===== src/rtl/bitnet_weight_reader.sv =====
// Streams packed ternary weight words from the synchronous weight RAM to the SIMD unit as
// sanitised 27-trit vectors with per-vector +1/-1 counts.
module bitnet_weight_reader #(
   parameter int WORD_TRITS = 27,
   parameter int ADDR_W     = 10
) (
   input  logic                    clk,
   input  logic                    reset_n,
   input  logic                    start,
   input  logic [ADDR_W-1:0]       base_addr,
   input  logic [ADDR_W:0]         num_words,
   output logic                    mem_rd_en,
   output logic [ADDR_W-1:0]       mem_rd_addr,
   input  logic [2*WORD_TRITS-1:0] mem_rd_data,
   output logic                    out_valid,
   input  logic                    out_ready,
   output logic [2*WORD_TRITS-1:0] out_vector,
   output logic                    out_last,
   output logic [4:0]              out_plus_cnt,
   output logic [4:0]              out_minus_cnt,
   output logic                    busy,
   output logic                    done,
   output logic                    err_invalid
);
   localparam int DATA_W = 2 * WORD_TRITS;

   typedef enum logic [1:0] {IDLE, RUN, DRAIN, DONE} state_t;

   typedef struct packed {
      logic              last;
      logic [4:0]        plus;
      logic [4:0]        minus;
      logic [DATA_W-1:0] vec;
   } entry_t;

   function automatic logic [DATA_W-1:0] sanitise(input logic [DATA_W-1:0] w);
      logic [DATA_W-1:0] s;
      s = w;
      for (int i = 0; i < WORD_TRITS; i++)
         if (w[2*i +: 2] == 2'b11) s[2*i +: 2] = 2'b01;
      return s;
   endfunction

   function automatic logic has_invalid(input logic [DATA_W-1:0] w);
      logic f;
      f = 1'b0;
      for (int i = 0; i < WORD_TRITS; i++)
         if (w[2*i +: 2] == 2'b11) f = 1'b1;
      return f;
   endfunction

   function automatic logic [4:0] count_code(input logic [DATA_W-1:0] w, input logic [1:0] code);
      logic [4:0] n;
      n = '0;
      for (int i = 0; i < WORD_TRITS; i++)
         if (w[2*i +: 2] == code) n = n + 5'd1;
      return n;
   endfunction

   state_t            state;
   logic [ADDR_W-1:0] base_q;
   logic [ADDR_W:0]   num_q;
   logic [ADDR_W:0]   issued;
   logic [ADDR_W:0]   issued_inc;
   logic              vld_p1;
   logic              last_p1;
   logic [DATA_W-1:0] san_p1;
   entry_t            in_p1;
   entry_t            fifo_mem [2];
   entry_t            head;
   logic [1:0]        fifo_cnt;
   logic              wr_ptr;
   logic              rd_ptr;
   logic [2:0]        credit_used;
   logic              fifo_empty;
   logic              hs;
   logic              push;
   logic              pop;

   // Stage p0: read issue, credit-limited so returning words always have a FIFO slot
   assign issued_inc  = issued + (ADDR_W+1)'(1);
   assign credit_used = {1'b0, fifo_cnt} + {2'b00, vld_p1};
   assign mem_rd_en   = (state == RUN) && (issued < num_q) && (credit_used < 3'd2);
   assign mem_rd_addr = mem_rd_en ? base_q + issued[ADDR_W-1:0] : '0;

   // Stage p1: returning word, sanitised; bypasses the FIFO when it is empty
   assign san_p1     = sanitise(mem_rd_data);
   assign in_p1      = {last_p1, count_code(san_p1, 2'b10), count_code(san_p1, 2'b00), san_p1};
   assign fifo_empty = (fifo_cnt == 2'd0);
   assign head       = fifo_empty ? in_p1 : fifo_mem[rd_ptr];

   assign out_valid     = !fifo_empty || vld_p1;
   assign out_vector    = out_valid ? head.vec   : '0;
   assign out_last      = out_valid ? head.last  : 1'b0;
   assign out_plus_cnt  = out_valid ? head.plus  : '0;
   assign out_minus_cnt = out_valid ? head.minus : '0;

   assign hs   = out_valid && out_ready;
   assign push = vld_p1 && !(fifo_empty && hs);
   assign pop  = hs && !fifo_empty;

   assign busy = (state == RUN) || (state == DRAIN);
   assign done = (state == DONE);

   always_ff @(posedge clk) begin
      if (push) fifo_mem[wr_ptr] <= in_p1;
   end

   always_ff @(posedge clk or negedge reset_n) begin
      if (!reset_n) begin
         state       <= IDLE;
         base_q      <= '0;
         num_q       <= '0;
         issued      <= '0;
         vld_p1      <= 1'b0;
         last_p1     <= 1'b0;
         fifo_cnt    <= '0;
         wr_ptr      <= 1'b0;
         rd_ptr      <= 1'b0;
         err_invalid <= 1'b0;
      end else begin
         vld_p1  <= mem_rd_en;
         last_p1 <= mem_rd_en && (issued_inc == num_q);
         if (push) wr_ptr <= ~wr_ptr;
         if (pop)  rd_ptr <= ~rd_ptr;
         case ({push, pop})
            2'b10:   fifo_cnt <= fifo_cnt + 2'd1;
            2'b01:   fifo_cnt <= fifo_cnt - 2'd1;
            default: fifo_cnt <= fifo_cnt;
         endcase
         case (state)
            IDLE: if (start) begin
               base_q      <= base_addr;
               num_q       <= num_words;
               issued      <= '0;
               err_invalid <= 1'b0;
               state       <= (num_words == '0) ? DONE : RUN;
            end
            RUN: if (mem_rd_en) begin
               issued <= issued_inc;
               if (issued_inc == num_q) state <= DRAIN;
            end
            DRAIN: if (hs && out_last) state <= DONE;
            default: state <= IDLE;
         endcase
         if (vld_p1 && has_invalid(mem_rd_data)) err_invalid <= 1'b1;
      end
   end
endmodule


===== config.mk =====
export PLATFORM = ihp-sg13g2
export DESIGN_NAME = bitnet_weight_reader
export DESIGN_NICKNAME = d
export VERILOG_FILES = /design/src/rtl/bitnet_weight_reader.sv
export SDC_FILE = /design/constraint.sdc
export NUM_CORES = 1
export LEC_CHECK = 0
export BUFFER_PORTS_ARGS = -buffer_cell sg13g2_buf_2
export CORE_MARGIN = 20
export CORE_UTILIZATION = 60
export CTS_CLUSTER_DIAMETER = 50
export CTS_CLUSTER_SIZE = 8
export DETAILED_ROUTE_END_ITERATION = 8
export GPL_TIMING_DRIVEN = 0
export PLACE_DENSITY = 0.82
export SLEW_MARGIN = 30
export SYNTH_ARGS = -nofsm -noshare
export SYNTH_HDL_FRONTEND = slang
export SYNTH_SLANG_ARGS = --single-unit

===== constraint.sdc =====
create_clock -name clk -period 12.3 [get_ports clk]
set_input_delay 2.46 -clock clk [delete_from_list [all_inputs] [get_ports clk]]
set_output_delay 2.46 -clock clk [all_outputs]
set_load 0.01 [all_outputs]

===== ihp-sg13g2_excerpts/config.mk =====
# From ihp-sg13g2/config.mk (excerpt)
# The design's config.mk overrides what is set with ?=.
export DONT_USE_CELLS += \
sg13g2_lgcp_1 \
sg13g2_sighold \
sg13g2_slgcp_1 \
sg13g2_dfrbp_2
export IO_PLACER_V ?= Metal2
export IO_PLACER_H ?= Metal3
export CORE_MARGIN ?= 17.5
export PLACE_DENSITY ?= 0.65
export MIN_ROUTING_LAYER    ?= Metal2
export MAX_ROUTING_LAYER    ?= Metal5

===== ihp-sg13g2_excerpts/tech.lef =====
# From ihp-sg13g2/lef/sg13g2_tech.lef (excerpt)
LAYER Metal1
  TYPE ROUTING ;
  DIRECTION HORIZONTAL ;
  PITCH 0.42 ;
  WIDTH 0.16 ;
END Metal1
LAYER Metal2
  TYPE ROUTING ;
  DIRECTION VERTICAL ;
  PITCH 0.48 ;
  WIDTH 0.20 ;
END Metal2
LAYER Metal3
  TYPE ROUTING ;
  DIRECTION HORIZONTAL ;
  PITCH 0.42 ;
  WIDTH 0.20 ;
END Metal3
LAYER Metal4
  TYPE ROUTING ;
  DIRECTION VERTICAL ;
  PITCH 0.48 ;
  WIDTH 0.20 ;
END Metal4
LAYER Metal5
  TYPE ROUTING ;
  DIRECTION HORIZONTAL ;
  PITCH 0.42 ;
  WIDTH 0.20 ;
END Metal5
# From ihp-sg13g2/lef/sg13g2_stdcell.lef (excerpt)
SITE CoreSite
  CLASS CORE ;
  SIZE 0.48 BY 3.78 ;
END CoreSite

===== ihp-sg13g2_excerpts/setRC.tcl =====
# From ihp-sg13g2/setRC.tcl (excerpt)
# kohm/um and pF/um, for estimates until the routed wires are extracted.
set_layer_rc -layer Metal2 -resistance 2.53519E-03 -capacitance 1.69121E-04
set_layer_rc -layer Metal3 -resistance 1.54329E-03 -capacitance 1.82832E-04
set_layer_rc -layer Metal4 -resistance 6.31424E-04 -capacitance 1.66454E-04
set_layer_rc -layer Metal5 -resistance 6.84051E-04 -capacitance 8.57431E-05
set_wire_rc -signal -resistance 2.07259E-03 -capacitance 1.73072E-04
set_wire_rc -clock -resistance 2.48603E-03 -capacitance 1.44812E-04

===== ihp-sg13g2_excerpts/cells.lib =====
/* Excerpt of the cell library that the flow read, with its values unchanged. It holds, for a
   selection of cell families, the type with the most total area after synthesis of run 1. It also
   covers part of the worst setup path after synthesis of run 1. Some of that path's arcs have their
   delay table, with only the index points near the path's slews and loads. Of an arc's conditions,
   only those that set its delay on the path are kept. The other tables are samples, cut to their
   first index points. Everything else is left out. */
/* ihp-sg13g2/lib/sg13g2_stdcell_typ_1p20V_25C.lib */
library (sg13g2_stdcell_typ_1p20V_25C) {
  delay_model : table_lookup;
  capacitive_load_unit (1,pf);
  leakage_power_unit : "1pW";
  time_unit : "1ns";
  voltage_unit : "1V";
  nom_temperature : 25;
  nom_voltage : 1.2;
  operating_conditions (sg13g2_stdcell_typ_1p20V_25C) {
    process : 1;
    temperature : 25;
    voltage : 1.2;
  }
  lu_table_template (TIMING_DELAY_7x7ds1) {
    variable_1 : input_net_transition;
    variable_2 : total_output_net_capacitance;
  }
  power_lut_template (passive_POWER_7x1ds1) {
    variable_1 : input_transition_time;
  }
  cell (sg13g2_a221oi_1) {
    area : 14.5152;
    pin (Y) {
      direction : "output";
      function : "!((A1*A2)+(B1*B2)+C1)";
      timing () {
        related_pin : "A2";
        timing_sense : negative_unate;
        timing_type : combinational;
        when : "(A1 * B1 * !B2 * !C1)";
        cell_rise (TIMING_DELAY_7x7ds1) {
          index_1 ("0.0186, 0.0966, 0.174");
          index_2 ("0.001, 0.0234, 0.039");
          values ( \
            "0.118621, 0.318279, 0.455509", \
            "0.148888, 0.349803, 0.48724", \
            "0.16945, 0.373222, 0.510878" \
          );
        }
      }
    }
    pin (A1) {
      direction : "input";
      capacitance : 0.00296655;
    }
    pin (A2) {
      direction : "input";
      capacitance : 0.00300247;
    }
    pin (B1) {
      direction : "input";
      capacitance : 0.00292453;
    }
    pin (B2) {
      direction : "input";
      capacitance : 0.00302059;
    }
    pin (C1) {
      direction : "input";
      capacitance : 0.0028559;
    }
  }
  cell (sg13g2_buf_2) {
    area : 9.072;
    pin (X) {
      direction : "output";
      function : "A";
      timing () {
        related_pin : "A";
        timing_sense : positive_unate;
        timing_type : combinational;
        cell_fall (TIMING_DELAY_7x7ds1) {
          index_1 ("0.0186, 0.0966, 0.174");
          index_2 ("0.001, 0.0468, 0.078");
          values ( \
            "0.0610477, 0.122568, 0.157706", \
            "0.0973287, 0.160149, 0.195372", \
            "0.121182, 0.185907, 0.221283" \
          );
        }
      }
    }
    pin (A) {
      direction : "input";
      capacitance : 0.00261926;
    }
  }
  cell (sg13g2_dfrbpq_1) {
    area : 48.9888;
    cell_leakage_power : 510.516;
    pin (Q) {
      direction : "output";
      function : "IQ";
    }
    pin (CLK) {
      direction : "input";
      capacitance : 0.00276968;
      internal_power () {
        rise_power (passive_POWER_7x1ds1) {
          index_1 ("0.0186, 0.0966, 0.174");
          values ( \
            "0.0110468, 0.0106605, 0.0106869" \
          );
        }
      }
    }
    pin (D) {
      direction : "input";
      capacitance : 0.00141962;
    }
    pin (RESET_B) {
      direction : "input";
      capacitance : 0.00508666;
    }
    ff (IQ,IQN) {
      clear : "RESET_B'";
      clocked_on : "CLK";
      next_state : "D";
    }
  }
  cell (sg13g2_mux2_1) {
    area : 18.144;
    cell_leakage_power : 246.339;
    pin (X) {
      direction : "output";
      function : "(!S*A0)+(S*A1)";
      timing () {
        related_pin : "S";
        timing_sense : negative_unate;
        timing_type : combinational;
        when : "(A0 * !A1)";
        cell_fall (TIMING_DELAY_7x7ds1) {
          index_1 ("0.0186, 0.0966");
          index_2 ("0.001, 0.0234");
          values ( \
            "0.138607, 0.204684", \
            "0.171992, 0.237997" \
          );
        }
      }
    }
    pin (A0) {
      direction : "input";
      capacitance : 0.00278055;
    }
    pin (A1) {
      direction : "input";
      capacitance : 0.00288461;
    }
    pin (S) {
      direction : "input";
      capacitance : 0.00505031;
    }
  }
  cell (sg13g2_nor2b_1) {
    area : 9.072;
    pin (Y) {
      direction : "output";
      function : "!(A+!B_N)";
      timing () {
        related_pin : "A";
        timing_sense : negative_unate;
        timing_type : combinational;
        cell_rise (TIMING_DELAY_7x7ds1) {
          index_1 ("0.0186, 0.0966, 0.174");
          index_2 ("0.001, 0.0234");
          values ( \
            "0.035322, 0.168088", \
            "0.0582541, 0.20336", \
            "0.0706163, 0.236802" \
          );
        }
      }
    }
    pin (A) {
      direction : "input";
      capacitance : 0.00292348;
    }
    pin (B_N) {
      direction : "input";
      capacitance : 0.00226593;
    }
  }
  cell (sg13g2_o21ai_1) {
    area : 9.072;
    cell_leakage_power : 126.64;
    pin (Y) {
      direction : "output";
      function : "!((A1+A2)*B1)";
    }
    pin (A1) {
      direction : "input";
      capacitance : 0.00337155;
    }
    pin (A2) {
      direction : "input";
      capacitance : 0.0033406;
    }
    pin (B1) {
      direction : "input";
      capacitance : 0.00320963;
    }
  }
  cell (sg13g2_or4_1) {
    area : 14.5152;
    pin (X) {
      direction : "output";
      function : "(A+B+C+D)";
      timing () {
        related_pin : "C";
        timing_sense : positive_unate;
        timing_type : combinational;
        cell_fall (TIMING_DELAY_7x7ds1) {
          index_1 ("0.0186, 0.0966, 0.174");
          index_2 ("0.001, 0.0234");
          values ( \
            "0.166238, 0.252877", \
            "0.191865, 0.279143", \
            "0.213231, 0.301363" \
          );
        }
      }
    }
    pin (A) {
      direction : "input";
      capacitance : 0.00258785;
    }
    pin (B) {
      direction : "input";
      capacitance : 0.00249715;
    }
    pin (C) {
      direction : "input";
      capacitance : 0.00246439;
    }
    pin (D) {
      direction : "input";
      capacitance : 0.00238229;
    }
  }
  cell (sg13g2_xnor2_1) {
    area : 14.5152;
    cell_leakage_power : 194.767;
    pin (Y) {
      direction : "output";
      function : "!(A^B)";
      timing () {
        related_pin : "B";
        timing_sense : positive_unate;
        timing_type : combinational;
        when : "A";
        cell_rise (TIMING_DELAY_7x7ds1) {
          index_1 ("0.0186, 0.0966, 0.174, 0.3294, 0.6408");
          index_2 ("0.001, 0.0234");
          values ( \
            "0.0680719, 0.134896", \
            "0.100331, 0.168662", \
            "0.121679, 0.190904", \
            "0.151833, 0.223555", \
            "0.193827, 0.272249" \
          );
        }
      }
      timing () {
        related_pin : "B";
        timing_sense : non_unate;
        timing_type : combinational;
        cell_rise (TIMING_DELAY_7x7ds1) {
          index_1 ("0.0186, 0.0966, 0.174, 0.3294");
          index_2 ("0.001, 0.0234, 0.039");
          values ( \
            "0.04714, 0.18021, 0.270233", \
            "0.0754391, 0.216223, 0.306536", \
            "0.0931871, 0.250497, 0.341779", \
            "0.117208, 0.310498, 0.410206" \
          );
        }
      }
    }
    pin (A) {
      direction : "input";
      capacitance : 0.00562179;
    }
    pin (B) {
      direction : "input";
      capacitance : 0.00508831;
    }
  }
  cell (sg13g2_xor2_1) {
    area : 14.5152;
    pin (X) {
      direction : "output";
      function : "(A^B)";
      timing () {
        related_pin : "A";
        timing_sense : positive_unate;
        timing_type : combinational;
        when : "!B";
        cell_rise (TIMING_DELAY_7x7ds1) {
          index_1 ("0.0966, 0.174, 0.3294");
          index_2 ("0.001, 0.0234");
          values ( \
            "0.108702, 0.241829", \
            "0.133612, 0.266107", \
            "0.170334, 0.302101" \
          );
        }
      }
    }
    pin (A) {
      direction : "input";
      capacitance : 0.00574527;
    }
    pin (B) {
      direction : "input";
      capacitance : 0.00513561;
    }
  }
}

=== After elaboration in Yosys (flattened, before gate mapping) ===
Memory sizes are Yosys's and may differ from the RTL's.
Cells that the tools add are included.

* Register bits: 41
* Bits in writable memories: 130
* Memories kept: 1

* Add/subtract/negate cells: 57
* Magnitude comparators: 2
* Equal/unequal tests: 64
* Mux-type cells: 129
* Bitwise gates (word level): 2
* Reduce and logical (&&, ||, !) cells: 51

{| class="wikitable"
|+ Memory list
! name !! depth !! width !! read ports !! clocked after memory_dff !! write ports !! line !! text
|-
| fifo_mem || 2 || 65 || 1 || 0 || 1 || 69 || <nowiki>entry_t fifo_mem [2];</nowiki>
|}

{| class="wikitable"
|+ Operators with widths
! kind !! number
|-
| 2-to-1 mux 5 bit || 54
|-
| adder 5 x 1 -> 5 bit (second input constant) || 52
|-
| equality test 2 bit (second input constant) || 57
|-
| 2-to-1 mux 65 bit || 1
|-
| 2-to-1 mux 2 bit || 32
|-
| zero test 2 bit || 29
|-
| 2-to-1 mux 54 bit || 1
|-
| 2-to-1 mux 1 bit || 35
|-
| 2-to-1 mux 11 bit || 2
|-
| one-hot mux 11 bit (2 select lines) || 1
|-
| adder 11 x 1 -> 11 bit (second input constant) || 1
|-
| equality test 11 bit || 1
|-
| zero test 11 bit || 1
|-
| less-than comparator 11 bit || 1
|-
| adder 10 bit || 1
|-
| 2-to-1 mux 10 bit || 1
|-
| logical AND 1 bit || 9
|-
| nonzero test 2 bit || 4
|-
| one-hot mux 2 bit (3 select lines) || 1
|-
| equality test 2 x 1 -> 1 bit (second input constant) || 2
|-
| inequality test 2 x 1 -> 1 bit (second input constant) || 2
|-
| inequality test 2 bit (second input constant) || 2
|-
| one-hot mux 2 bit (2 select lines) || 1
|-
| AND reduction 2 bit || 2
|-
| 9 further kinds || 12
|}

=== Longest topological paths before layout ===
Gate-level depths: netlist of run 1.

* Depth after elaboration: 61
* Gate-level depth with buffers: 25

=== Least setup slack after synthesis of run 1 ===
OpenSTA, ideal clock, no wires.

* Kind: input -> output
* Start point: input port mem_rd_data[4]
* End point: output port out_plus_cnt[3]
* Arrival: 5.325 ns
* Required time: 9.840 ns
* Slack: 4.515 ns
* Stages: 21
* Path buffers: 4
* Path through: buf_4 > nor2b_1 > xnor2_1 > xnor2_1 > buf_2 > mux2_1 > a221oi_1 > xnor2_1 > xor2_1 > xor2_1 > buf_2 > xnor2_1 > xor2_1 > xnor2_1 > nor3_1 > or4_1 > buf_2 > a21oi_1 > nor2_1 > xnor2_1 > a21o_1

* Word-level cells in the longest chain between the ends: 54

{| class="wikitable"
|+ RTL lines
! item !! line !! text
|-
| start: declaration || 14 || <nowiki>input logic [2*WORD_TRITS-1:0] mem_rd_data,</nowiki>
|-
| equality test 2 bit || 40 || <nowiki>if (w[2*i +: 2] == 2'b11) s[2*i +: 2] = 2'b01;</nowiki>
|-
| 2-to-1 mux 2 bit (*) || 40 ||
|-
| equality test 2 bit (*) || 56 || <nowiki>if (w[2*i +: 2] == code) n = n + 5'd1;</nowiki>
|-
| 2-to-1 mux 5 bit (*) || 56 ||
|-
| adder 5 x 1 -> 5 bit || 56 ||
|-
| 2-to-1 mux 5 bit (*) || 56 ||
|-
| adder 5 x 1 -> 5 bit || 56 ||
|-
| 2-to-1 mux 5 bit (*) || 56 ||
|-
| [... 38 more ...] || - ||
|-
| adder 5 x 1 -> 5 bit || 56 ||
|-
| 2-to-1 mux 5 bit (*) || 56 ||
|-
| adder 5 x 1 -> 5 bit || 56 ||
|-
| 2-to-1 mux 5 bit (*) || 56 ||
|-
| adder 5 x 1 -> 5 bit || 56 ||
|-
| 2-to-1 mux 5 bit (*) || 56 ||
|-
| 2-to-1 mux 65 bit (*) || 90 || <nowiki>assign head = fifo_empty ? in_p1 : fifo_mem[rd_ptr];</nowiki>
|-
| 2-to-1 mux 5 bit (*) || 95 || <nowiki>assign out_plus_cnt = out_valid ? head.plus : '0;</nowiki>
|-
| end: declaration || 19 || <nowiki>output logic [4:0] out_plus_cnt,</nowiki>
|}

Every way passes the cells marked *; elsewhere a longest branch is shown, timed or not.

=== Worst setup path after layout of run 1 ===
* Start point: input port mem_rd_data[3]
* End point: output port out_plus_cnt[3]

* Word-level cells in the longest chain between the ends: 56

{| class="wikitable"
|+ RTL lines
! item !! line
|-
| equality test 2 bit || 40
|-
| 2-to-1 mux 2 bit (*) || 40
|-
| equality test 2 bit (*) || 56
|-
| 2-to-1 mux 5 bit (*) || 56
|-
| adder 5 x 1 -> 5 bit || 56
|-
| 2-to-1 mux 5 bit (*) || 56
|-
| adder 5 x 1 -> 5 bit || 56
|-
| 2-to-1 mux 5 bit (*) || 56
|-
| [... 40 more ...] || -
|-
| adder 5 x 1 -> 5 bit || 56
|-
| 2-to-1 mux 5 bit (*) || 56
|-
| adder 5 x 1 -> 5 bit || 56
|-
| 2-to-1 mux 5 bit (*) || 56
|-
| adder 5 x 1 -> 5 bit || 56
|-
| 2-to-1 mux 5 bit (*) || 56
|-
| 2-to-1 mux 65 bit (*) || 90
|-
| 2-to-1 mux 5 bit (*) || 95
|}

Marks and branches as above.

=== Use of the excerpt's cells after synthesis of run 1 ===
{| class="wikitable"
|+ Cells by type
! cell type !! number !! total area (µm²)
|-
| dfrbpq_1 || 171 || 8377.1
|-
| mux2_1 || 118 || 2141.0
|-
| o21ai_1 || 207 || 1877.9
|-
| xnor2_1 || 112 || 1625.7
|-
| nor2b_1 || 99 || 898.1
|-
| xor2_1 || 30 || 435.5
|-
| a221oi_1 || 15 || 217.7
|-
| buf_2 || 17 || 154.2
|-
| or4_1 || 3 || 43.5
|-
| other types (25) || 1022 || 8642.6
|-
| total || 1794 || 24413.3
|}

=== Worst setup path after synthesis of run 1, arc by arc ===
OpenSTA, ideal clock, no wires.

* Kind: input -> output
* Input arrival: 2.4600 ns

{| class="wikitable"
|+ Arc by arc
! cell type !! pins !! edge in and out !! input transition (ns) !! fanout !! load capacitance (pF) !! arc delay (ns)
|-
| buf_4 || A -> X || fall -> fall || 0.0000 || 7 || 0.0224 || 0.0683
|-
| nor2b_1 || A -> Y || fall -> rise || 0.0314 || 4 || 0.0143 || 0.1191
|-
| xnor2_1 || B -> Y || rise -> rise || 0.1359 || 1 || 0.0051 || 0.1238
|-
| xnor2_1 || B -> Y || rise -> rise || 0.0903 || 1 || 0.0027 || 0.1028
|-
| buf_2 || A -> X || rise -> rise || 0.0646 || 5 || 0.0210 || 0.1090
|-
| mux2_1 || S -> X || rise -> fall || 0.0551 || 1 || 0.0030 || 0.1600
|-
| a221oi_1 || A2 -> Y || fall -> rise || 0.0356 || 3 || 0.0104 || 0.2086
|-
| xnor2_1 || B -> Y || rise -> rise || 0.1982 || 3 || 0.0119 || 0.1760
|-
| xor2_1 || A -> X || rise -> rise || 0.1509 || 2 || 0.0091 || 0.1742
|-
| xor2_1 || A -> X || rise -> rise || 0.1118 || 1 || 0.0027 || 0.1235
|-
| buf_2 || A -> X || rise -> rise || 0.0573 || 8 || 0.0260 || 0.1132
|-
| xnor2_1 || B -> Y || rise -> rise || 0.0646 || 5 || 0.0222 || 0.1941
|-
| xor2_1 || A -> X || rise -> rise || 0.2115 || 5 || 0.0197 || 0.2530
|-
| xnor2_1 || A -> Y || rise -> rise || 0.2011 || 3 || 0.0137 || 0.1893
|-
| nor3_1 || A -> Y || rise -> fall || 0.1562 || 1 || 0.0024 || 0.0783
|-
| or4_1 || C -> X || fall -> fall || 0.0496 || 1 || 0.0026 || 0.1825
|-
| buf_2 || A -> X || fall -> fall || 0.0408 || 3 || 0.0114 || 0.0855
|-
| a21oi_1 || A2 -> Y || fall -> rise || 0.0315 || 1 || 0.0030 || 0.0714
|-
| nor2_1 || B -> Y || rise -> fall || 0.0612 || 3 || 0.0119 || 0.0654
|-
| xnor2_1 || A -> Y || fall -> fall || 0.0520 || 3 || 0.0082 || 0.1177
|-
| a21o_1 || A2 -> X || fall -> fall || 0.0758 || 1 || 0.0100 || 0.1496
|}

* Arrival: 5.3255 ns
* Required time: 9.8400 ns
* Slack: 4.5145 ns

==> results of run 1 <==
[stage by stage]
stage,hold slack [ns],power [uW]
3_3_place_gp,0.269,2710
4_1_cts,0.281,3420
2_1_floorplan,0.260,2270
6_report,0.282,3450
3_5_place_dp,0.274,2830
5_1_grt,0.294,3630
[cells in the mapped netlist, drive strengths merged (21+ instances only)]
master  instances  area share
or2            23      0.0085
inv            28      0.0062
xor2           30       0.018
o21ai         207       0.077
nand4          21      0.0094
dfrbpq        171        0.34
nand2         156       0.046
nand2b         46       0.017
buf           222       0.070
and2           23      0.0085
nor3           39       0.015
nor4           21      0.0098
nand3         103       0.038
a21oi         143       0.053
nor2          139       0.042
xnor2         112       0.067
mux2          118       0.088
a22oi          33       0.015
nor2b          99       0.037
[routing by layer]
metal / wire, um / vias up / share of wire / track usage
Metal1: - / 6821 / - / -
Metal2: 29300 / 6476 / 0.47 / 0.335
Metal3: 28200 / 698 / 0.45 / 0.226
Metal4: 4260 / 26 / 0.069 / 0.00599
Metal5: 203 / - / 0.0033 / 0
[worst max-delay path: stages]
cell      delay (ns)
buf_1           0.17
nor2b_1         0.24
xnor2_1         0.11
buf_2           0.12
buf_2           0.09
buf_1           0.16
a221oi_1        0.31
xnor2_1         0.30
xor2_1          0.23
xor2_1          0.16
buf_2           0.14
xnor2_1         0.24
xor2_1          0.33
xnor2_1         0.26
nor3_1          0.16
or4_1           0.12
buf_2           0.11
a21oi_1         0.07
nor2_1          0.14
xnor2_1         0.19
a21o_1          0.15
buf_2           0.10
[power by group]
group	switching [uW]	internal, uW	total (uW)
clock network	193	389	582
logic	978	700	1680
registers	83.5	1100	1180
total	1250	2190	3450
[layout make-up]
type,count,area (um2)
clock buffers,49,1500
tie cells,130,943
plain buffers,222,1700
multi-input cells,1372,14200
inverters,28,152
clock inverters,11,59.9
repair buffers,189,1570
fillers,1895,11000
flip-flops and latches,171,8380
[registers in the layout, indices dropped and copies added, names as in the netlist]
signal       cells
base_q          10
err_invalid      1
fifo_cnt         2
fifo_mem       130
issued          11
last_p1          1
num_q           11
rd_ptr           1
state            2
vld_p1           1
wr_ptr           1
[logic make-up (layout without fill, tap and decap cells)]
group | count (synthesis) | count (layout) | share of synthesized area
xor+xnor | 142 | 142 | 0.0844
buf+inv | 250 | 499 | 0.0760
compound gates | 417 | 417 | 0.164
other cells | 1 | 130 | 0.000297
mux | 118 | 118 | 0.0877
flops | 171 | 171 | 0.343
simple gates | 695 | 695 | 0.245
[worst max path at each step]
stage / startpoint / endpoint / slack [ns] / cells after the start
6_report: mem_rd_data[3] / out_plus_cnt[3] / 3.46 / 22
5_1_grt: mem_rd_data[3] / out_plus_cnt[3] / 3.13 / 22
4_1_cts: mem_rd_data[3] / out_plus_cnt[3] / 3.52 / 22
3_5_place_dp: mem_rd_data[3] / out_plus_cnt[3] / 3.58 / 22
3_3_place_gp: mem_rd_data[3] / out_plus_cnt[3] / 3.80 / 21
2_1_floorplan: mem_rd_data[4] / out_plus_cnt[3] / 4.51 / 21
==> results by group, run 1 <==
Floorplanning
  • I/O pins: 159
  • Row count: 52
  • Die Wd: 242 um
  • Core Area: 39500 um2
  • TAP cells: 0
  • Die Span Y: 242 um
  • Starting Density: 0.618
  • Full die area: 58400 um2

Critical path
  • Critical path fanouts, max: 8
  • Crit Path Class: in -> out
  • R2r startpoint: issued[1]$_DFFE_PN0P_
  • Kind of end point of the critical path: output port
  • Worst EP arrival: 6.38 ns
  • R2R setup slack: 9.35 ns
  • Required time of the critical path: 9.84 ns
  • Worst setup SP type: input port
  • Cells on worst reg2reg path: 20
  • Reg-to-reg endpoint: issued[9]$_DFFE_PN0P_

Timing
  • Setup violations, final: 0
  • RSZ-0062 raised after global routing: no
  • Max-fanout violation count: 1
  • Setup Skew: 0.00609 ns
  • Min Clock Period, post-route: 8.84 ns
  • Fin. Hold Viols: 0
  • Worst-Margin Slew: 0.346 ns
  • Max Freq: 0.113 GHz
  • Fin crit share: 0.719
  • Slew headroom: 0.862
  • Pins Over Slew Limit: 0
  • Final worst slack: 3.46 ns
  • Setup TNS: 0 ns

Power
  • Max IR drop VDD: 2.36 mV
  • Pwr dens: 121 nW/um2
  • Pleak: 0.863 uW

Yosys
  • Yosys reg bits: 171
  • Seq/Total Area, Yosys: 0.343
  • Count of warnings emitted by yosys: 1
  • Commonest register cell after synthesis: dfrbpq_1
  • Synthesized area per cell: 13.6 um2
  • Synth Cell Area: 24400 um2
  • Post-Syn Instances: 1794
  • Post-synth cell types: 34

Global routing
  • Grt total ovfl: 0
  • Largest net degree at the start of global routing: 17
  • Vias in the first global route: 13600
  • Global-route wire length before repair: 94700 um
  • Initial antenna violation count: 0
  • Total global-route track usage: 0.139

Place
  • IO Port Bufs: 108
  • Inst Count DP: 2112
  • DP HPWL: 49600 um
  • Placed Area: 26900 um2
  • GPL Wtd Cong: 0.573
  • DP Worst Slack: 3.58 ns

Clock tree
  • H-Tree Depth: 5
  • Cts hold-fix bufs: 0
  • Post-CTS setup buffer count: 0
  • Worst-Skew Late Latency: 0.37 ns
  • # clock sinks: 171
  • CTS clk-pin slew, worst paths: 0.03 ns
  • Clock root buffer: buf_8
  • Post-CTS Resized: 0
  • Num CTS Buffers: 49
  • CTS tree: done
  • Clock Tree Buf Depth: 3

Run status
  • Status: complete, but fails checks
  • Violated checks: max-fanout violations

Finish
  • Util after Layout: 0.720
  • Diodes inserted: 0
  • Most frequent cells in the layout: 279 x buf_1, 207 x o21ai_1, 171 x dfrbpq_1
  • Share of post-route cells with drive strength above 1: 0.0861
  • Layout area overhead: 16.7%
  • Layout Nets: 2242
  • Post-Layout Cell Count: 2172
  • Commonest non-fill, non-tap cell in the layout: buf_1
  • Post-route design area: 28500 um2

Route
  • DRC errors left: 0
  • Routed Antenna Nets: 0
  • Total wire length: 62000 um
  • 1st-pass router iterations: 5
  • DRT iter0 DRCs: 1032
  • WL/cell: 28.5 um
  • Vias: 14000
  • Vias/cell: 6.46

Flow run
  • Number of max-cap violations: 0

Worst hold path
  • Hold worst-path end: fifo_mem[0][55]$_DFFE_PP_
  • Hold Crit Start: fifo_mem[0][55]$_DFFE_PP_
  • Hold path depth: 2
  • HP Class: reg -> reg
(Power assumes the default switching activity.)
==> run 2: changes to the inputs <==
- ABC_AREA: default -> 1
- PLACE_DENSITY: 0.82 -> 0.83
- clock period: 12.3 -> 8.3 ns (I/O delays scaled with it)
==> results by group, run 2 <==
Global routing
  • Initial antenna violation count: 0 (unchanged)
  • Vias in the first global route: 12900 (-5.0%)
  • Total global-route track usage: 0.136 (-0.00243)
  • Global-route wire length before repair: 87700 um (-7.4%)
  • Grt total ovfl: 0 (unchanged)
  • Largest net degree at the start of global routing: 17 (unchanged)

Critical path
  • Kind of end point of the critical path: output port
  • R2r startpoint: issued[0]$_DFFE_PN0P_
  • Worst EP arrival: 6.31 ns (-0.07 ns)
  • R2R setup slack: 6.05 ns (-3.30 ns)
  • CP max-delay cell: nand3_1
  • Worst path buffer plus inverter count: 13 (+6)
  • Cells on worst reg2reg path: 22 (+10%)
  • Reg-to-reg endpoint: state[1]$_DFFE_PN0P_
  • Required time of the critical path: 6.64 ns (-3.20 ns)
  • CP delay by family, top: simple AND/OR/NAND/NOR gates
  • Critical path fanouts, max: 7 (-1)
  • Worst setup SP type: input port
  • Crit Path Class: in -> out
  • Max incr delay on CP: 0.18 ns (-0.15 ns)

Finish
  • Most frequent cells in the layout: 267 x nand2_1, 198 x nand3_1, 195 x nor2_1
  • Layout area overhead: 20.1%
  • Diodes inserted: 0 (unchanged)
  • Largest register FFs: 130 (unchanged)
  • Register area: 8380 um2 (unchanged)
  • Multi-input gate area: 12200 um2 (-14%)
  • Top reg by flops: fifo_mem
  • Commonest non-fill, non-tap cell in the layout: nand2_1
  • Layout Nets: 2339 (+4.3%)
  • Filler Cells Inserted: 1787 (-5.7%)
  • Share of post-route cells with drive strength above 1: 0.173 (+0.0867)
  • Util after Layout: 0.746 (+0.0258)
  • Biggest regs: fifo_mem x130, issued x11, num_q x11

Timing
  • Pins Over Slew Limit: 0 (unchanged)
  • Fin. Hold Viols: 0 (unchanged)
  • Final worst slack: 0.334 ns (-3.12 ns)
  • Min Clock Period, post-route: 7.97 ns
  • Max Freq: 0.126 GHz
  • Setup violations, final: 0 (unchanged)
  • Fin crit share: 0.960
  • Max-fanout violation count: 1 (unchanged)
  • Setup TNS: 0 ns (unchanged)
  • Slew headroom: 0.848 (-0.0142)
  • Worst-Margin Slew: 0.382 ns (+0.0356 ns)
  • Min Hold Slack: 0.298 ns (+0.0160 ns)
  • Setup Skew: 0.00567 ns (-0.000419 ns)

Power
  • Clock share of power: 0.191 (+0.022)
  • Pleak: 0.752 uW (-13%)
  • Pwr dens: 165 nW/um2 (+36%)
  • Reg power frac: 0.383 (+0.039)
  • Internal: 2940 uW (+34%)
  • Switching Fraction: 0.350 (-0.0138)
  • Combinational share of power: 0.426 (-0.061)
  • Max IR drop VDD: 3.91 mV (+65%)
  • Net Switching: 1580 uW (+26%)

Worst hold path
  • Hold worst-path end: fifo_mem[0][63]$_DFFE_PP_
  • HP Class: reg -> reg
  • Hold path depth: 2 (unchanged)
  • Hold Crit Start: fifo_mem[0][63]$_DFFE_PP_

Floorplanning
  • Core Area: 36800 um2 (-6.8%)
  • Row count: 50 (-3.8%)
  • Die Wd: 235 um (-2.6%)
  • Full die area: 55400 um2 (-5.2%)
  • Starting Density: 0.622 (+0.00394)
  • I/O pins: 159 (unchanged)
  • TAP cells: 0 (unchanged)
  • Die Span Y: 235 um (-2.6%)

Route
  • WL/cell: 25.6 um (-10%)
  • Total wire length: 58000 um (-6.4%)
  • Routed Antenna Nets: 0 (unchanged)
  • Vias: 13600 (-2.8%)
  • 1st-pass router iterations: 5 (unchanged)
  • DRC errors left: 0 (unchanged)
  • Vias/cell: 6.01 (-7.0%)
  • DRT iter0 DRCs: 795 (-23%)

Flow run
  • Number of max-cap violations: 0 (unchanged)

Yosys
  • Synth Cell Area: 22900 um2 (-6.2%)
  • Post-synth cell types: 33 (-2.9%)
  • Synth top area share: 0.366 (+0.0228)
  • Post-synth top cells: 275 x nand2_1, 198 x nand3_1, 197 x nor2_1
  • Yosys reg bits: 171 (unchanged)
  • Seq/Total Area, Yosys: 0.366 (+0.0228)
  • Post-Syn Instances: 1840 (+2.6%)
  • Commonest register cell after synthesis: dfrbpq_1
  • Top-count cell post-synth: nand2_1
  • Post-synth top area cell: dfrbpq_1
  • Top cells by area, synth: dfrbpq_1 37%, nand2_1 8.7%, nand3_1 7.8%
  • Synthesized area per cell: 12.4 um2 (-8.6%)
  • Count of warnings emitted by yosys: 1 (unchanged)

Clock tree
  • # clock sinks: 171 (unchanged)
  • Clock Tree Buf Depth: 3 (unchanged)
  • CTS tree: done
  • H-Tree Depth: 5 (unchanged)
  • Num CTS Buffers: 49 (unchanged)
  • CTS clk-pin slew, worst paths: 0.03 ns (about the same)
  • Clock root buffer: buf_8
  • Worst-Skew Late Latency: 0.37 ns (about the same)

Place
  • DP Worst Slack: 0.387 ns (-3.20 ns)
  • DP HPWL: 47200 um (-4.8%)
  • GPL Wtd Cong: 0.515 (-10%)
  • IO Port Bufs: 156 (+44%)

Run status
  • Violated checks: max-fanout violations
  • Status: complete, but fails checks
==> run 2: cell types whose count changed after synthesis, moves of 27 or more <==
| cell | before | now |
|---|---|---|
| inv_1 | 28 | 169 |
| buf_1 | 198 | 76 |
| nand2_1 | 156 | 275 |
| mux2_1 | 118 | 16 |
| nand3_1 | 103 | 198 |
| nor2b_1 | 99 | 13 |
| nand2_2 | 0 | 78 |
| xnor2_1 | 112 | 48 |
| nor2_1 | 136 | 197 |
| o21ai_1 | 207 | 149 |
| nand2b_1 | 46 | 94 |
| inv_2 | 0 | 44 |
| a22oi_1 | 33 | 5 |
| a21oi_1 | 143 | 170 |
==> run 2: metrics by stage <==
stage                     power, uW  cell area, um2  std cells
final                          4520           27500       2269
after global routing           4790           27500       2269
after CTS                      4500           27300       2251
after detailed placement       3620           25700       2191
after global placement         3470           25200       2125
after floorplan                2890           23800       1969
==> run 2: worst max path at each step <==
stage	startpoint	to	slack, ns	cells past startpoint
floorplan	mem_rd_data[0]	out_minus_cnt[4]	1.10	52
global placement	mem_rd_data[3]	out_minus_cnt[4]	0.56	53
detailed placement	mem_rd_data[3]	out_minus_cnt[4]	0.39	49
CTS	mem_rd_data[3]	out_minus_cnt[4]	0.32	49
global route	mem_rd_data[4]	out_minus_cnt[4]	-0.09	54
finish	mem_rd_data[4]	out_minus_cnt[4]	0.33	53
==> run 2: cell type report <==
type / instances / area share
clock inverter: 11 / 0.00218
clock buffer: 49 / 0.0547
multi-input combinational: 1346 / 0.445
inverter: 214 / 0.0457
tie: 130 / 0.0343
timing repair buffer: 240 / 0.0743
buffer: 108 / 0.0391
sequential: 171 / 0.305
==> run 2: worst reg2reg max path, stage by stage (launching register included) <==
cell and delay (ns):
dfrbpq_1 0.17, buf_1 0.15, nand2_1 0.14, nor3_1 0.11, inv_1 0.07, nor2_1 0.09
inv_1 0.07, nor2_1 0.14, inv_1 0.07, nor2_1 0.06, inv_1 0.05, nor2_1 0.10
inv_1 0.07, nor2_1 0.11, inv_1 0.08, nor2_1 0.06, inv_1 0.05, nand2b_1 0.04
nand3b_1 0.11, a21oi_1 0.12, nand2_1 0.11, inv_1 0.05, a21o_1 0.09
==> run 2: power groups by stage <==
stage / Combinational, uW / Clock, uW / Sequential (uW)
global placement: 1750 / 0 / 1720
global route: 2130 / 905 / 1750
detailed placement: 1880 / 0 / 1740
finish: 1930 / 863 / 1730
floorplan: 1190 / 0 / 1700
CTS: 1900 / 868 / 1730
==> run 2: cells by family after synthesis <==
logic type                after synthesis  share of synthesized area
other                                   1                   0.000317
DFF                                   171                      0.366
and+or+nand+nor                       930                      0.343
AOI/OAI and AO/OA                     335                      0.135
buffers and inverters                 322                      0.102
xor gates and xnor gates               65                     0.0412
muxes                                  16                     0.0127
==> run 2: per-layer routing <==
metal	GRT usage	routed length (um)
Metal5	0	14
Metal4	0.0104	4010
Metal3	0.204	24000
Metal2	0.347	29900
==> run 2: what timing repair did <==
action / 4_1_cts / 5_1_grt
resized for setup: 0 / 15
hold buffers: 0 / 0
hold endpoints to repair: 0 / 0
setup endpoints to repair: 0 / 6
setup buffers: 0 / 18
==> run 3: changes to the inputs <==
- SETUP_SLACK_MARGIN: default -> 0.5
==> results by group, run 3 (synthesized netlist as in run 2, its figures left out) <==
Finish
  • Layout Nets: 2384 (+1.9%)
  • Diodes inserted: 0 (unchanged)
  • Largest register FFs: 130 (unchanged)
  • Post-Layout Cell Count: 2314 (+2.0%)
  • Share of post-route cells with drive strength above 1: 0.182 (+0.00960)
  • Layout area overhead: 22.3%
  • Post-route design area: 28000 um2 (+1.8%)
  • Top reg by flops: fifo_mem
  • Biggest regs: fifo_mem x130, issued x11, num_q x11
  • Most frequent cells in the layout: 249 x nand2_1, 198 x nand3_1, 198 x buf_1
  • Commonest non-fill, non-tap cell in the layout: nand2_1

Timing
  • Pins Over Slew Limit: 0 (unchanged)
  • Slew headroom: 0.841 (-0.00718)
  • Max Freq: 0.126 GHz (+0.60%)
  • RSZ-0062 raised after global routing: yes
  • Worst-Margin Slew: 0.400 ns (+0.0180 ns)
  • Setup TNS: 0 ns (unchanged)
  • Max-fanout violation count: 1 (unchanged)
  • Setup Skew: 0.00718 ns (+0.00151 ns)
  • Fin. Hold Viols: 0 (unchanged)
  • Fin crit share: 0.954 (-0.00570)
  • Min Clock Period, post-route: 7.92 ns (-0.0473 ns)
  • Setup violations, final: 0 (unchanged)

Power
  • Internal: 2960 uW (+0.68%)
  • Max IR drop VDD: 3.93 mV (+0.56%)
  • Switching Fraction: 0.352 (+0.00195)
  • Net Switching: 1610 uW (+1.5%)
  • Combinational share of power: 0.432 (+0.006)
  • Pwr dens: 163 nW/um2 (-0.84%)
  • Clock share of power: 0.189 (-0.002)
  • Pleak: 0.728 uW (-3.2%)
  • Reg power frac: 0.379 (-0.004)

Worst hold path
  • Hold path depth: 2 (unchanged)
  • Hold Crit Start: fifo_mem[0][63]$_DFFE_PP_
  • HP Class: reg -> reg
  • Hold worst-path end: fifo_mem[0][63]$_DFFE_PP_

Critical path
  • Required time of the critical path: 6.64 ns (about the same)
  • Reg-to-reg endpoint: state[1]$_DFFE_PN0P_
  • R2r startpoint: issued[0]$_DFFE_PN0P_
  • Kind of end point of the critical path: output port
  • Crit Path Class: in -> out
  • R2R setup slack: 6.04 ns (about the same)
  • Critical path fanouts, max: 6 (-1)
  • Worst setup SP type: input port
  • CP max-delay cell: nand3_1
  • Cells on worst reg2reg path: 22 (unchanged)
  • Max incr delay on CP: 0.17 ns (about the same)
  • Worst EP arrival: 6.26 ns (-0.05 ns)

Floorplanning
  • Core Area: 36800 um2 (unchanged)
  • Die Wd: 235 um (unchanged)
  • Starting Density: 0.622 (unchanged)
  • I/O pins: 159 (unchanged)
  • TAP cells: 0 (unchanged)
  • Row count: 50 (unchanged)
  • Full die area: 55400 um2 (unchanged)
  • Die Span Y: 235 um (unchanged)

Flow run
  • Number of max-cap violations: 0 (unchanged)

Clock tree
  • Clock Tree Buf Depth: 3 (unchanged)
  • CTS clk-pin slew, worst paths: 0.03 ns (about the same)
  • # clock sinks: 171 (unchanged)
  • Clock root buffer: buf_8
  • Worst-Skew Late Latency: 0.37 ns (about the same)
  • H-Tree Depth: 5 (unchanged)
  • CTS tree: done
  • Num CTS Buffers: 49 (unchanged)

Global routing
  • Total global-route track usage: 0.137 (+0.000942)
  • Largest net degree at the start of global routing: 17 (unchanged)
  • Global-route wire length before repair: 88400 um (+0.73%)
  • Vias in the first global route: 13000 (+0.71%)
  • Initial antenna violation count: 0 (unchanged)
  • Grt total ovfl: 0 (unchanged)

Route
  • WL/cell: 25.6 um (+0.18%)
  • Vias: 13900 (+2.3%)
  • 1st-pass router iterations: 5 (unchanged)
  • Routed Antenna Nets: 0 (unchanged)
  • Vias/cell: 6.03 (+0.33%)
  • DRC errors left: 0 (unchanged)
  • DRT iter0 DRCs: 859 (+8.1%)
  • Total wire length: 59200 um (+2.2%)

Place
  • GPL Wtd Cong: 0.515 (unchanged)
  • Placed Area: 25700 um2 (unchanged)
  • DP HPWL: 47200 um (unchanged)
  • IO Port Bufs: 156 (unchanged)
  • Inst Count DP: 2191 (unchanged)

Run status
  • Status: complete, but fails checks
  • Violated checks: max-fanout violations
-- run 3: cell count changes in the layout (fill, tap and decap cells not counted), sizes merged --
cell  previous run  this run
buf            397       442
-- run 3: through the flow --
step                setup WS [ns]   util  total power [uW]  hold WS [ns]
finish                      0.381  0.760              4570         0.298
detailed placement          0.387  0.698              3620         0.284
floorplan                    1.10      -              2890         0.268
CTS                         0.510  0.745              4510         0.294
global route               0.0156  0.760              4830         0.311
global placement            0.557  0.685              3470         0.280
-- run 3: worst max path at each step --
stage                       endpoint  cells after the start            from  slack [ns]
finish              out_minus_cnt[4]                     54  mem_rd_data[1]        0.38
global route        out_minus_cnt[4]                     55  mem_rd_data[1]        0.02
CTS                 out_minus_cnt[3]                     56  mem_rd_data[3]        0.51
detailed placement  out_minus_cnt[4]                     49  mem_rd_data[3]        0.39
global placement    out_minus_cnt[4]                     53  mem_rd_data[3]        0.56
floorplan           out_minus_cnt[4]                     52  mem_rd_data[0]        1.10
-- run 3: what timing repair did --
action,CTS,global route
endpoints found under the setup margin,4,10
pin swaps,21,58
gates resized for setup,1,48
setup buffers,18,45
cloned,0,0
hold buffers,0,0
-- run 3: power groups by stage --
stage	sequential, uW	clock, uW	combinational [uW]
6_report	1730	864	1970
4_1_cts	1730	868	1920
3_5_place_dp	1740	0	1880
2_1_floorplan	1700	0	1190
3_3_place_gp	1720	0	1750
5_1_grt	1750	905	2170
-- run 3: cell type report --
| cell class | instances | area (um2) |
|---|---|---|
| multi-input combinational | 1346 | 12300 |
| fill | 1756 | 8840 |
| sequential | 171 | 8380 |
| timing repair buffer | 285 | 2430 |
| clock buffer | 49 | 1500 |
| inverter | 214 | 1260 |
| buffer | 108 | 1100 |
| tie | 130 | 943 |
| clock inverter | 11 | 59.9 |
-- run 3: worst max-delay path: cells and delay by family --
| kind | cells | cell delay, ns |
|---|---|---|
| XOR/XNOR | 1 | 0.16 |
| AND/OR/NAND/NOR | 39 | 3.22 |
| buffers and inverters | 14 | 1.21 |
-- run 3: per-layer routing --
layer,global-route usage,wire [um]
Metal4,0.0119,4590
Metal5,0,129
Metal3,0.204,24200
Metal2,0.350,30300
